[config.mk]
export PLATFORM = ihp-sg13g2
export DESIGN_NAME = soc_mode_ctrl_flat
export DESIGN_NICKNAME = d
export VERILOG_FILES = /design/src/rtl/soc_mode_ctrl_if.sv /design/src/rtl/soc_mode_ctrl.sv /design/src/flat_wrapper.sv
export SDC_FILE = /design/constraint.sdc
export NUM_CORES = 1
export LEC_CHECK = 0
export BUFFER_PORTS_ARGS = -buffer_cell sg13g2_buf_2
export CAP_MARGIN = 20
export CELL_PAD_IN_SITES_DETAIL_PLACEMENT = 0
export CELL_PAD_IN_SITES_GLOBAL_PLACEMENT = 1
export CORE_MARGIN = 30
export CORE_UTILIZATION = 49
export CTS_CLUSTER_DIAMETER = 40
export DETAILED_ROUTE_END_ITERATION = 8
export GPL_ROUTABILITY_DRIVEN = 0
export PLACE_DENSITY_LB_ADDON = 0.1
export SETUP_SLACK_MARGIN = 0.4
export SLEW_MARGIN = 20
export SYNTH_ARGS = -nofsm -noshare
export SYNTH_HDL_FRONTEND = slang
export SYNTH_SLANG_ARGS = --single-unit
[constraint.sdc]
create_clock -name clk -period 4.5 [get_ports clk]
set_clock_uncertainty 0.15 [all_clocks]
set_input_delay 0.9 -clock clk [delete_from_list [all_inputs] [get_ports clk]]
set_output_delay 0.9 -clock clk [all_outputs]
set_load 0.05 [all_outputs]
[src/rtl/soc_mode_ctrl_if.sv]
// Row-processor handshake: the controller requests a row with a one-cycle
// row_start_o and waits for the processor's one-cycle row_done_i.
interface soc_mode_ctrl_if;
  // row_start_o is a single-cycle request for row row_idx_o; the processor
  // replies later with a single-cycle row_done_i. There is no back-pressure.
  logic       row_start_o;
  logic [9:0] row_idx_o;
  logic       row_done_i;

  modport master (output row_start_o, output row_idx_o, input row_done_i);
  modport slave  (input row_start_o, input row_idx_o, output row_done_i);
endinterface

[src/rtl/soc_mode_ctrl.sv]
// Frame sequencer: syncs the board switches, runs the row processor one row
// at a time in Sobel mode (or goes straight to display in raw mode).
module soc_mode_ctrl #(
  parameter int IMG_ROWS = 480,
  parameter int TIMEOUT  = 65535
) (
  input  logic                  clk,
  input  logic                  rst,
  input  logic                  MODE1_START_I,
  input  logic                  MODE2_START_I,
  input  logic                  START_I,
  input  logic                  BUZZER_MODE_I,
  soc_mode_ctrl_if.master       row_if,
  output logic [1:0]            proc_mode_o,
  output logic                  vga_en_o,
  output logic                  LED1_ON_o,
  output logic                  LED2_ON_o,
  output logic                  LED_IDLE_O,
  output logic                  buzzer_trig_o,
  output logic                  err_o,
  output logic [9:0]            cnt_img_row,
  output logic [1:0]            state_dbg
);

  typedef enum logic [1:0] {
    IDLE    = 2'd0,
    ISSUE   = 2'd1,
    WAIT    = 2'd2,
    DISPLAY = 2'd3
  } state_t;

  localparam logic [9:0]  LAST_ROW = 10'(IMG_ROWS - 1);
  localparam logic [15:0] TMO      = 16'(TIMEOUT);

  // Switch bits: [0] mode1, [1] mode2, [2] start, [3] buzzer
  logic [3:0]  sync1, sync2;
  logic        start_s3;
  state_t      state_q, state_n;
  logic [15:0] cnt_q, cnt_n;
  logic [1:0]  mode_n;
  logic [9:0]  idx_n;
  logic        row_start_n, err_n, buz_n;
  logic        m1, m2, bz, start_pulse, go_raw, go_sobel;

  assign m1          = sync2[0];
  assign m2          = sync2[1];
  assign bz          = sync2[3];
  assign start_pulse = sync2[2] & ~start_s3;
  assign go_raw      = m1 & ~m2;
  assign go_sobel    = ~m1 & m2;
  assign cnt_img_row = row_if.row_idx_o;
  assign state_dbg   = state_q;

  always_comb begin
    state_n = state_q;
    mode_n  = proc_mode_o;
    idx_n   = row_if.row_idx_o;
    err_n   = 1'b0;
    buz_n   = 1'b0;
    cnt_n   = cnt_q;
    case (state_q)
      IDLE, DISPLAY: begin
        if (start_pulse) begin
          if (go_raw) begin
            state_n = DISPLAY;
            mode_n  = 2'd1;
            buz_n   = bz;
          end else if (go_sobel) begin
            state_n = ISSUE;
            mode_n  = 2'd2;
            idx_n   = 10'd0;
          end else begin
            err_n = 1'b1;
          end
        end
      end
      ISSUE: begin
        state_n = WAIT;
        cnt_n   = cnt_q + 16'd1;
      end
      WAIT: begin
        cnt_n = cnt_q + 16'd1;
        if (row_if.row_done_i) begin
          if (row_if.row_idx_o == LAST_ROW) begin
            state_n = DISPLAY;
            buz_n   = bz;
          end else begin
            state_n = ISSUE;
            idx_n   = row_if.row_idx_o + 10'd1;
          end
        end else if (cnt_q == TMO) begin
          state_n = IDLE;
          mode_n  = 2'd0;
          err_n   = 1'b1;
        end
      end
      default: state_n = IDLE;
    endcase

    // The first row is requested on entry to ISSUE; later rows are requested
    // as ISSUE is left, which yields the two-cycle per-row overhead.
    if (state_q == ISSUE)
      row_start_n = ~row_if.row_start_o;
    else
      row_start_n = (state_n == ISSUE) && (state_q != WAIT);

    // Timeout counts from the cycle the request is visible.
    if (row_start_n)
      cnt_n = 16'd0;
  end

  always_ff @(posedge clk or posedge rst) begin
    if (rst) begin
      sync1              <= 4'd0;
      sync2              <= 4'd0;
      start_s3           <= 1'b0;
      state_q            <= IDLE;
      cnt_q              <= 16'd0;
      row_if.row_start_o <= 1'b0;
      row_if.row_idx_o   <= 10'd0;
      proc_mode_o        <= 2'd0;
      vga_en_o           <= 1'b0;
      LED1_ON_o          <= 1'b0;
      LED2_ON_o          <= 1'b0;
      LED_IDLE_O         <= 1'b1;
      buzzer_trig_o      <= 1'b0;
      err_o              <= 1'b0;
    end else begin
      sync1              <= {BUZZER_MODE_I, START_I, MODE2_START_I, MODE1_START_I};
      sync2              <= sync1;
      start_s3           <= sync2[2];
      state_q            <= state_n;
      cnt_q              <= cnt_n;
      row_if.row_start_o <= row_start_n;
      row_if.row_idx_o   <= idx_n;
      proc_mode_o        <= mode_n;
      vga_en_o           <= (state_n == DISPLAY);
      LED1_ON_o          <= (mode_n == 2'd1) && (state_n != IDLE);
      LED2_ON_o          <= (mode_n == 2'd2) && (state_n != IDLE);
      LED_IDLE_O         <= (state_n == IDLE);
      buzzer_trig_o      <= buz_n;
      err_o              <= err_n;
    end
  end

endmodule
[src/flat_wrapper.sv]
// flat-port wrapper written by rule: the top's interface ports become plain ports
module soc_mode_ctrl_flat 
#(
  parameter int IMG_ROWS = 480,
  parameter int TIMEOUT  = 65535
)
  (clk, rst, MODE1_START_I, MODE2_START_I, START_I, BUZZER_MODE_I, proc_mode_o, vga_en_o, LED1_ON_o, LED2_ON_o, LED_IDLE_O, buzzer_trig_o, err_o, cnt_img_row, state_dbg, row_if_row_start_o, row_if_row_idx_o, row_if_row_done_i);
  soc_mode_ctrl_if row_if_i ();
  input  logic clk;
  input  logic rst;
  input  logic MODE1_START_I;
  input  logic MODE2_START_I;
  input  logic START_I;
  input  logic BUZZER_MODE_I;
  output logic [1:0] proc_mode_o;
  output logic vga_en_o;
  output logic LED1_ON_o;
  output logic LED2_ON_o;
  output logic LED_IDLE_O;
  output logic buzzer_trig_o;
  output logic err_o;
  output logic [9:0] cnt_img_row;
  output logic [1:0] state_dbg;
  output wire logic [$bits(row_if_i.row_start_o)-1:0] row_if_row_start_o;
  output wire logic [$bits(row_if_i.row_idx_o)-1:0] row_if_row_idx_o;
  input wire logic [$bits(row_if_i.row_done_i)-1:0] row_if_row_done_i;
  assign row_if_row_start_o = row_if_i.row_start_o;
  assign row_if_row_idx_o = row_if_i.row_idx_o;
  assign row_if_i.row_done_i = row_if_row_done_i;
  soc_mode_ctrl #(.IMG_ROWS(IMG_ROWS), .TIMEOUT(TIMEOUT)) u_core (.clk(clk), .rst(rst), .MODE1_START_I(MODE1_START_I), .MODE2_START_I(MODE2_START_I), .START_I(START_I), .BUZZER_MODE_I(BUZZER_MODE_I), .row_if(row_if_i), .proc_mode_o(proc_mode_o), .vga_en_o(vga_en_o), .LED1_ON_o(LED1_ON_o), .LED2_ON_o(LED2_ON_o), .LED_IDLE_O(LED_IDLE_O), .buzzer_trig_o(buzzer_trig_o), .err_o(err_o), .cnt_img_row(cnt_img_row), .state_dbg(state_dbg));
endmodule
==> results of run 1 <==
## cell usage after synthesis
cell type,n
a21o_1,2
a21oi_1,6
a21oi_2,3
a22oi_1,1
and2_1,12
and3_1,2
and4_1,3
buf_1,11
buf_16,1
buf_2,2
buf_4,1
buf_8,4
dfrbpq_1,46
inv_1,7
mux2_1,5
nand2_1,8
nand2_2,1
nand2b_1,3
nand2b_2,1
nand3_1,15
nand3b_1,3
nand4_1,14
nor2_1,30
nor2_2,2
nor2b_1,5
nor2b_2,3
nor3_1,5
nor4_1,1
nor4_2,3
o21ai_1,5
or2_1,1
or3_1,1
xnor2_1,10
xor2_1,12
## metrics by stage
| step | power, mW | util (%) | cells | cell area (um2) |
|---|---|---|---|---|
| after global placement | 1.18 | 52.6 | 261 | 4400 |
| after global routing | 1.39 | 54.3 | 272 | 4540 |
| final | 1.32 | 54.3 | 272 | 4540 |
| after detailed placement | 1.18 | 52.6 | 261 | 4400 |
| after CTS | 1.34 | 54.3 | 272 | 4540 |
| after floorplan | 1.11 | - | 229 | 4210 |
## metal layers
layer / GRT usage (%) / vias to the layer above / wire length (um)
Metal3: 6.61 / 13 / 2970
Metal2: 9.97 / 707 / 3740
Metal5: 0 / - / 0
Metal4: 0.0766 / 0 / 94
Metal1: - / 890 / -
## kinds of logic after synthesis
family	Yosys count
AO/OA/AOI/OAI	17
XOR/XNOR	22
buffers and inverters	26
flip-flops	46
multiplexers	5
AND/OR/NAND/NOR	113
## worst reg2reg max path: stages (launching register included)
cell and delay [ns]:
dfrbpq_1 0.19, nand2b_2 0.14, o21ai_1 0.35, buf_1 0.20
nand4_1 0.14, xor2_1 0.12, nor2_1 0.06
## area by class of cell
cell class / instances / share of cell area [%]
clock buffers: 9 / 2.88
clock inverters: 2 / 0.240
inverters: 7 / 0.839
multi-input cells: 157 / 36.8
flip-flops and latches: 46 / 49.6
repair buffers: 51 / 9.63
## where the power goes
group	switching (mW)	internal [mW]	total, mW
Sequential	0.0511	0.664	0.715
Combinational	0.308	0.138	0.445
Clock	0.0847	0.0747	0.160
## flip-flops by register name, summed over array words and instances (netlist names)
| name | cells |
|---|---|
| u_core.LED1_ON_o | 1 |
| u_core.LED2_ON_o | 1 |
| u_core.LED_IDLE_O | 1 |
| u_core.buzzer_trig_o | 1 |
| u_core.cnt_img_row | 10 |
| u_core.cnt_q | 16 |
| u_core.err_o | 1 |
| u_core.proc_mode_o | 2 |
| u_core.row_if.row_start_o | 1 |
| u_core.start_s3 | 1 |
| u_core.state_dbg | 2 |
| u_core.sync1 | 4 |
| u_core.sync2 | 4 |
| u_core.vga_en_o | 1 |
## path summary, 6_finish.rpt
| path | from | end | slack, ns |
|---|---|---|---|
| setup / recovery | rst | u_core.state_dbg[1] | 2.56 |
| hold / removal | u_core.sync1[1] | u_core.sync2[1] | 0.05 |
| setup reg to reg | u_core.start_s3 | u_core.cnt_q[12] | 3.03 |
| hold reg to reg | u_core.sync1[1] | u_core.sync2[1] | 0.05 |
| max in group clk | u_core.cnt_img_row[5] | row_if_row_idx_o[5] | 2.76 |
| min in group asynchronous | rst | u_core.sync1[2] | 0.74 |
==> impl_metrics.csv, run 1 <==
group,metric,value,unit
outcome,status,"finished clean",
power_and_ir_drop,leakagePower,261,nW
timing,slew_viol_final,0,
route,first_pass_iters,4,
logic_synthesis,ys_ff_latch,46,
logic_synthesis,synthesis.area,4210,um2
cells_and_area,final_common_cell,"dfrbpq_1",
power_and_ir_drop,powerDensity,291,nW/um2
route,post_drt_via_cell_ratio,5.92,
die,design.die.area,23300,um2
grt,grt_util_all_layers,4.07,%
placed_design,hpwl,5.26,mm
timing,post-route-period-util,43.1,%
die,fp.dieW,153,um
logic_synthesis,synth_comb_area_leader,"simple AND/OR/NAND/NOR gates",
grt,grt_pass1_wl,10.5,mm
die,initial_core_util,50.4,%
timing,setup-violations-final,0,
clocking,cts_tree,"built",
critical_path,critical_path_buf_inv_count,6,
logic_synthesis,syn_area_per_cell,18.4,um2
logic_synthesis,synthTopCellsByArea,"dfrbpq_1 (53%), nor2_1 (5.2%), xor2_1 (4.1%), nand4_1 (3.6%), xnor2_1 (3.4%)",
logic_synthesis,synth_cell_types,34,
grt,grt_pass1_vias,1654,
timing,rsz0062_at_grt,"false",
route,wl,6.81,mm
route,wl_per_cell,25.0,um
cells_and_area,area_growth,7.75,%
grt,antenna_found_initial,0,
logic_synthesis,synthXorXnorAreaFrac,7.58,%
clocking,cts_resized,0,
clocking,cts_hold_buffers,0,
logic_synthesis,synth.top_cell.area_share,53.5,%
critical_path,cpPeakStageDelay,0.23,ns
timing,hold-worst-slack,0.0471,ns
critical_path,cp.depth,6,
cells_and_area,n_antenna_cell,0,
critical_path,critPathMaxFanout,8,
grt,globalRouteOverflowTotal,0,
critical_path,crit_top_cell,"buf_1",
logic_synthesis,synth_top_area_cell,"dfrbpq_1",
cells_and_area,drive_above_1_share,21.7,%
die,die_height,153,um
die,num_rows,24,
logic_synthesis,synth-compound-area-share,4.26,%
die,pin_count,38,
cells_and_area,seq_area,2250,um2
timing,tightest_slew,0.564,ns
critical_path,cp_slowest_cell,"buf_1",
job,drv_cap,0,
logic_synthesis,ys_warn_count,1,
route,ant_nets,0,
route,drt-initial-drc-count,63,
critical_path,critPathLaunchType,"input port",
clocking,cts-root-buf,"buf_4",
logic_synthesis,synth_fp_nets,236,
power_and_ir_drop,irDropWorstVdd,2.01,mV
clocking,clk_path_buf_depth,2,
critical_path,cp_top_family,"buffers and inverters",
timing,drv_fanout,0,
timing,fin_setup_tns,0,ns
placed_design,io_buffers,37,
hold_path,holdCritPathClass,"reg2reg",
cells_and_area,multi_input_area,1670,um2
clocking,cts.sinks,46,
placed_design,pre_cts_ws,2.28,ns
clocking,clk_latency,0.23,ns
critical_path,reg2reg_depth,6,
clocking,cts.clk_slew.worst_paths,0.04,ns
clocking,htree_levels,3,
timing,fin_ws,2.56,ns
critical_path,required,4.40,ns
route,vias,1610,
clocking,cts_buffers,9,
route,drc,0,
grt,grt_max_degree,9,
critical_path,crit_chain,"buf_2 > inv_1 > buf_1 > buf_1 > buf_1 > buf_1",
logic_synthesis,synthCells,229,
hold_path,worstHoldPathCells,0,
logic_synthesis,yosys.area_share.simple,25.7,%
clocking,cts_setup_buffers,0,
logic_synthesis,ys_seq_area_share,53.5,%
timing,relSlewSlack,77.5,%
critical_path,worstSetupPathType,"in2async",
cells_and_area,layout.nets,279,
die,core-area,8360,um2
critical_path,end_kind,"async pin",
cells_and_area,layout_common_cells,"dfrbpq_1 (46), buf_2 (37), nor2_1 (30)",
critical_path,cp.arrival,1.84,ns
logic_synthesis,muxShareOfSynthArea,2.15,%
timing,hold_viol,0,
cells_and_area,fillers,462,
die,nWellTaps,0,
timing,period_needed,1.94,ns
timing,clock.fmax,516,MHz
No activity file was read; power rests on OpenSTA's default activity.
==> inputs of run 2 (changes only) <==
--- a/config.mk
+++ b/config.mk
@@ -10,7 +10,7 @@
 export CELL_PAD_IN_SITES_DETAIL_PLACEMENT = 0
 export CELL_PAD_IN_SITES_GLOBAL_PLACEMENT = 1
 export CORE_MARGIN = 30
-export CORE_UTILIZATION = 49
+export CORE_UTILIZATION = 46
 export CTS_CLUSTER_DIAMETER = 40
 export DETAILED_ROUTE_END_ITERATION = 8
 export GPL_ROUTABILITY_DRIVEN = 0
==> constraint.sdc (replaced) <==
create_clock -name clk -period 2.03 [get_ports clk]
set_clock_uncertainty 0.15 [all_clocks]
set_input_delay 0.406 -clock clk [delete_from_list [all_inputs] [get_ports clk]]
set_output_delay 0.406 -clock clk [all_outputs]
set_load 0.05 [all_outputs]
==> run 2 against run 1 <==
Sequential share of layout area decreased by 0.26 points. Critical endpoint is now u_core.cnt_img_row[3]. First-iteration DRC count increased by 71%. Sequential power increased by 120%. Core utilization decreased by 3.5 points.
==> impl_metrics.csv, run 2 (synthesis results as in run 1) <==
group,metric,value,unit
grt,grt_pass1_wl,11.3,mm
clocking,cts_setup_buffers,0,
die,core-area,8980,um2
cells_and_area,largest_register,"u_core.cnt_q",
placed_design,hpwl,5.60,mm
power_and_ir_drop,leakagePower,296,nW
die,pin_count,38,
cells_and_area,final_common_cell,"dfrbpq_1",
route,wl_metal2,3.89,mm
placed_design,placed_cells,264,
timing,tightest_slew,0.323,ns
clocking,cts-root-buf,"buf_4",
critical_path,cp_slowest_cell,"dfrbpq_1",
timing,fin_ws,0.537,ns
clocking,clk_latency,0.24,ns
clocking,cts_tree,"built",
timing,period_needed,1.49,ns
route,wl,7.22,mm
route,drc,0,
cells_and_area,area_growth,8.31,%
placed_design,pre_cts_ws,0.549,ns
cells_and_area,largest_reg_flops,16,
power_and_ir_drop,irDropWorstVdd,4.07,mV
critical_path,required,2.01,ns
critical_path,worstSetupPathType,"reg2reg",
timing,hold_viol,0,
cells_and_area,drive_above_1_share,21.8,%
route,ant_nets,0,
power_and_ir_drop,powerDensity,646,nW/um2
cells_and_area,seq_area,2250,um2
critical_path,r2r_slack,0.54,ns
timing,clock.fmax,670,MHz
critical_path,reg2reg_depth,6,
clocking,cts.sinks,46,
timing,relSlewSlack,87.1,%
cells_and_area,n_antenna_cell,0,
route,vias,1636,
timing,fin_setup_tns,0,ns
route,first_pass_iters,4,
die,initial_core_util,46.9,%
clocking,cts_buffers,9,
die,num_rows,25,
critical_path,crit_start,"u_core.state_dbg[1]",
critical_path,end_kind,"flop",
cells_and_area,layout_common_cells,"dfrbpq_1 (46), buf_2 (38), nor2_1 (30)",
die,design.die.area,24200,um2
cells_and_area,layout.nets,282,
clocking,cts_resized,0,
grt,grt_pass1_vias,1755,
route,drt-initial-drc-count,108,
die,die_height,156,um
cells_and_area,multi_input_area,1670,um2
job,drv_cap,0,
cells_and_area,fillers,508,
route,wl_per_cell,26.2,um
hold_path,holdCritPathClass,"reg2reg",
timing,hold-worst-slack,0.0455,ns
grt,globalRouteOverflowTotal,0,
clocking,clk_path_buf_depth,2,
route,metal4_length,68,um
route,dr_wl_metal3,3.26,mm
critical_path,critPathLaunchType,"flop",
timing,drv_fanout,0,
critical_path,critPathMaxFanout,7,
critical_path,crit_chain,"buf_1 > nor2b_2 > nand2_2 > nand3_1 > nand4_1 > mux2_1",
cells_and_area,final_util,50.8,%
critical_path,endpoint,"u_core.cnt_img_row[3]",
critical_path,cpPeakStageDelay,0.25,ns
cells_and_area,layoutNonFillerInstCount,275,
timing,setup-violations-final,0,
die,nWellTaps,0,
timing,post-route-period-util,73.5,%
critical_path,worstReg2RegStart,"u_core.state_dbg[1]",
timing,slew_viol_final,0,
clocking,cts_hold_buffers,0,
outcome,status,"finished clean",
route,post_drt_via_cell_ratio,5.95,
clocking,htree_levels,3,
critical_path,reg2reg_to,"u_core.cnt_img_row[3]",
placed_design,io_buffers,37,
die,fp.dieW,156,um
grt,grt_util_all_layers,4.22,%
timing,rsz0062_at_grt,"false",
grt,antenna_found_initial,0,
clocking,cts.clk_slew.worst_paths,0.05,ns
critical_path,cp.arrival,1.47,ns
grt,grt_max_degree,9,
-- run 2: cell count changes in the layout (fill, tap and decap cells not counted), sizes merged --
cell,previous run,this run
buf,60,63
-- run 2: final cells by class --
class / count / share of cell area [%]
Inverter: 7 / 0.835
Timing Repair Buffer: 54 / 10.1
Sequential cell: 46 / 49.4
Clock inverter: 2 / 0.238
Multi-Input combinational cell: 157 / 36.6
Clock buffer: 9 / 2.86
-- run 2: stage by stage --
step	cell area (um2)	power [mW]
floorplan	4210	2.46
global placement	4420	2.62
detailed placement	4420	2.62
CTS	4570	2.99
global route	4570	3.10
finish	4570	2.95
-- run 2: critical path, delay by kind of cell (launching register included) --
| family | cells | cell delay (ns) |
|---|---|---|
| simple gates | 4 | 0.63 |
| mux | 1 | 0.16 |
| flops | 1 | 0.25 |
| buf+inv | 1 | 0.18 |
-- run 2: worst min-delay path by stage --
stage                          from               to  slack, ns  cells past startpoint
finish              u_core.sync1[2]  u_core.sync2[2]       0.05                      0
CTS                 u_core.sync1[2]  u_core.sync2[2]       0.05                      0
floorplan           u_core.sync1[0]  u_core.sync2[0]       0.03                      0
global route        u_core.sync1[3]  u_core.sync2[3]       0.05                      0
global placement    u_core.sync1[3]  u_core.sync2[3]       0.03                      0
detailed placement  u_core.sync1[2]  u_core.sync2[2]       0.03                      0
-- run 2: report_power, final --
part | switching [mW] | total [mW] | internal [mW]
clock | 0.198 | 0.364 | 0.166
combinational | 0.687 | 0.993 | 0.306
sequential | 0.119 | 1.59 | 1.47
-- run 2: layer usage --
layer	share of wire, %	GRT usage [%]	vias up
Metal2	54	10.6	729
Metal1	-	-	895
Metal4	0.94	0	0
Metal5	0	0	-
Metal3	45	6.73	12
==> inputs of run 3 (changes only) <==
--- a/config.mk
+++ b/config.mk
@@ -5,12 +5,13 @@
 export SDC_FILE = /design/constraint.sdc
 export NUM_CORES = 1
 export LEC_CHECK = 0
+export ABC_AREA = 1
 export BUFFER_PORTS_ARGS = -buffer_cell sg13g2_buf_2
 export CAP_MARGIN = 20
 export CELL_PAD_IN_SITES_DETAIL_PLACEMENT = 0
 export CELL_PAD_IN_SITES_GLOBAL_PLACEMENT = 1
 export CORE_MARGIN = 30
-export CORE_UTILIZATION = 46
+export CORE_UTILIZATION = 44
 export CTS_CLUSTER_DIAMETER = 40
 export DETAILED_ROUTE_END_ITERATION = 8
 export GPL_ROUTABILITY_DRIVEN = 0
==> constraint.sdc (replaced) <==
create_clock -name clk -period 1.45 [get_ports clk]
set_clock_uncertainty 0.15 [all_clocks]
set_input_delay 0.29 -clock clk [delete_from_list [all_inputs] [get_ports clk]]
set_output_delay 0.29 -clock clk [all_outputs]
set_load 0.05 [all_outputs]
==> run 3 against run 2 <==
Total power up 70%. Wire length up 22%. Sequential power up 33%. Largest cell class unchanged.
==> impl_metrics.csv, run 3 <==
group,metric,value,unit
outcome,status,"finished clean",
clocking,htree_levels,3,
power_and_ir_drop,irDropWorstVdd,7.09,mV
timing,post-route-period-util,97.8,%
cells_and_area,layout.nets,386,
route,dr_wl_metal3,3.54,mm
critical_path,worstReg2RegStart,"u_core.cnt_img_row[1]",
cells_and_area,layout_common_cells,"buf_1 (72), buf_8 (35), nor2_2 (34)",
route,metal4_length,148,um
critical_path,cp.depth,11,
route,wl,8.84,mm
logic_synthesis,synth_commonest_cells,"dfrbpq_1 (46), nand2_1 (30), nor2_1 (24)",
critical_path,endpoint,"u_core.cnt_img_row[9]",
die,core-area,8490,um2
clocking,clk_latency,0.23,ns
route,vias,2002,
clocking,cts_buffers,9,
grt,antenna_found_initial,0,
critical_path,end_kind,"flop",
route,first_pass_iters,4,
timing,period_needed,1.42,ns
critical_path,required,1.42,ns
clocking,cts-root-buf,"buf_4",
critical_path,crit_chain,"nand2_2 > inv_2 > nand3_1 > nor2_2 > buf_1 > nand3_1 > nor2b_2 > nand3_1 > nand2_1 > nand3_1 > nand2_1",
logic_synthesis,ys.flop_type,"dfrbpq_1",
critical_path,r2r_slack,0.03,ns
job,drv_cap,0,
timing,fin_setup_tns,0,ns
route,top_layer,"Metal4",
logic_synthesis,syn_area_per_cell,16.7,um2
placed_design,hpwl,5.45,mm
critical_path,worstSetupPathType,"reg2reg",
die,pin_count,38,
clocking,cts.sinks,46,
placed_design,io_buffers,37,
cells_and_area,final_common_cell,"buf_1",
hold_path,worstHoldStart,"u_core.sync1[3]",
grt,globalRouteOverflowTotal,0,
critical_path,cp_slowest_cell,"dfrbpq_2",
die,fp.dieW,154,um
grt,grt_pass1_vias,2009,
route,ant_nets,0,
clocking,cts_tree,"built",
logic_synthesis,ys_warn_count,1,
logic_synthesis,ys_seq_area_share,57.6,%
logic_synthesis,synthesis.area,3910,um2
logic_synthesis,synth_top_area_cell,"dfrbpq_1",
timing,drv_fanout,0,
critical_path,critPathLaunchType,"flop",
route,wl_metal2,5.15,mm
die,initial_core_util,46.1,%
cells_and_area,drive_above_1_share,47.7,%
timing,setup-violations-final,0,
timing,relSlewSlack,90.5,%
die,nWellTaps,0,
critical_path,crit_top_cell,"nand3_1",
critical_path,cp_top_family,"simple AND/OR/NAND/NOR gates",
cells_and_area,finish.instance_area,6200,um2
power_and_ir_drop,powerDensity,808,nW/um2
timing,tightest_slew,0.237,ns
placed_design,placed_cell_area,4410,um2
critical_path,reg2reg_depth,11,
logic_synthesis,post-synth-top-count-cell,"dfrbpq_1",
cells_and_area,n_antenna_cell,0,
logic_synthesis,synth_fp_nets,241,
die,num_rows,24,
route,wl_per_cell,23.0,um
logic_synthesis,synth_cell_types,25,
route,post_drt_via_cell_ratio,5.21,
grt,grt_pass1_wl,12.8,mm
critical_path,critical_path_buf_inv_count,2,
grt,grt_max_degree,9,
clocking,clk_path_buf_depth,2,
timing,clock.fmax,706,MHz
critical_path,cpPeakStageDelay,0.20,ns
route,drc,0,
route,drt-initial-drc-count,79,
timing,slew_viol_final,0,
grt,grt_util_all_layers,4.76,%
logic_synthesis,synth.top_cell.area_share,57.6,%
cells_and_area,largest_register,"u_core.cnt_q",
cells_and_area,area_growth,58.4,%
critical_path,cp.arrival,1.38,ns
critical_path,critPathMaxFanout,3,
clocking,cts.clk_slew.worst_paths,0.05,ns
cells_and_area,largest_reg_flops,16,
logic_synthesis,synthCells,234,
power_and_ir_drop,power,5.00,mW
logic_synthesis,synthTopCellsByArea,"dfrbpq_1 (58%), nand2_1 (5.6%), nor2_2 (5.3%), nor2_1 (4.5%), nand3_1 (3.9%)",
power_and_ir_drop,leakagePower,210,nW
timing,fin_ws,0.0326,ns
critical_path,crit_start,"u_core.cnt_img_row[1]",
placed_design,pre_cts_ws,0.00714,ns
die,design.die.area,23800,um2
hold_path,holdCritPathClass,"reg2reg",
logic_synthesis,ys_ff_latch,46,
timing,rsz0062_at_grt,"true",
die,die_height,154,um
timing,hold_viol,0,
critical_path,reg2reg_to,"u_core.cnt_img_row[9]",
run 3: cell type report:
class / count / area, um2
Multi-Input combinational cell: 154 / 1650
Clock buffer: 14 / 167
Timing Repair Buffer: 145 / 1920
Fill cell: 351 / 2290
Clock inverter: 2 / 10.9
Inverter: 23 / 165
Sequential cell: 46 / 2290
run 3: per-layer routing:
metal | vias up | global-route usage (%)
Metal5 | - | 0
Metal4 | 0 | 0
Metal3 | 30 | 7.28
Metal2 | 892 | 12.3
Metal1 | 1080 | -
run 3: cells by family after synthesis:
logic type | Yosys count | share of synthesized area (%)
AND/OR/NAND/NOR | 128 | 29.4
flip-flops | 46 | 57.6
buffers and inverters | 34 | 6.03
AO/OA/AOI/OAI | 19 | 4.41
XOR/XNOR | 7 | 2.60
run 3: stage by stage:
stage               instances  hold slack, ns  utilization [%]
finish                    384          0.0476             73.0
global placement          289          0.0336             51.9
floorplan                 234          0.0336                -
global route              384          0.0503             73.0
CTS                       370          0.0467             64.9
detailed placement        289          0.0356             51.9
run 3: how the worst min path moves through the flow:
stage | endpoint | slack [ns] | cells after the start
floorplan | u_core.sync2[0] | 0.03 | 0
global placement | u_core.sync2[0] | 0.03 | 0
detailed placement | u_core.sync2[3] | 0.04 | 0
CTS | u_core.sync2[3] | 0.05 | 0
global route | u_core.sync2[1] | 0.05 | 0
finish | u_core.sync2[3] | 0.05 | 0
run 3: power breakdown:
part / internal (mW) / total, mW / switching [mW]
Sequential: 2.01 / 2.11 / 0.0966
Combinational: 1.18 / 2.33 / 1.16
Clock: 0.271 / 0.563 / 0.292
Total: 3.46 / 5.00 / 1.55
run 3: repair_timing:
item                                    CTS  global route
pin swaps                                29            38
endpoints found under the setup margin   54            62
hold buffers                              4             0
endpoints found under the hold margin     4             0
setup buffers                            61            14
gates resized for setup                  78            87
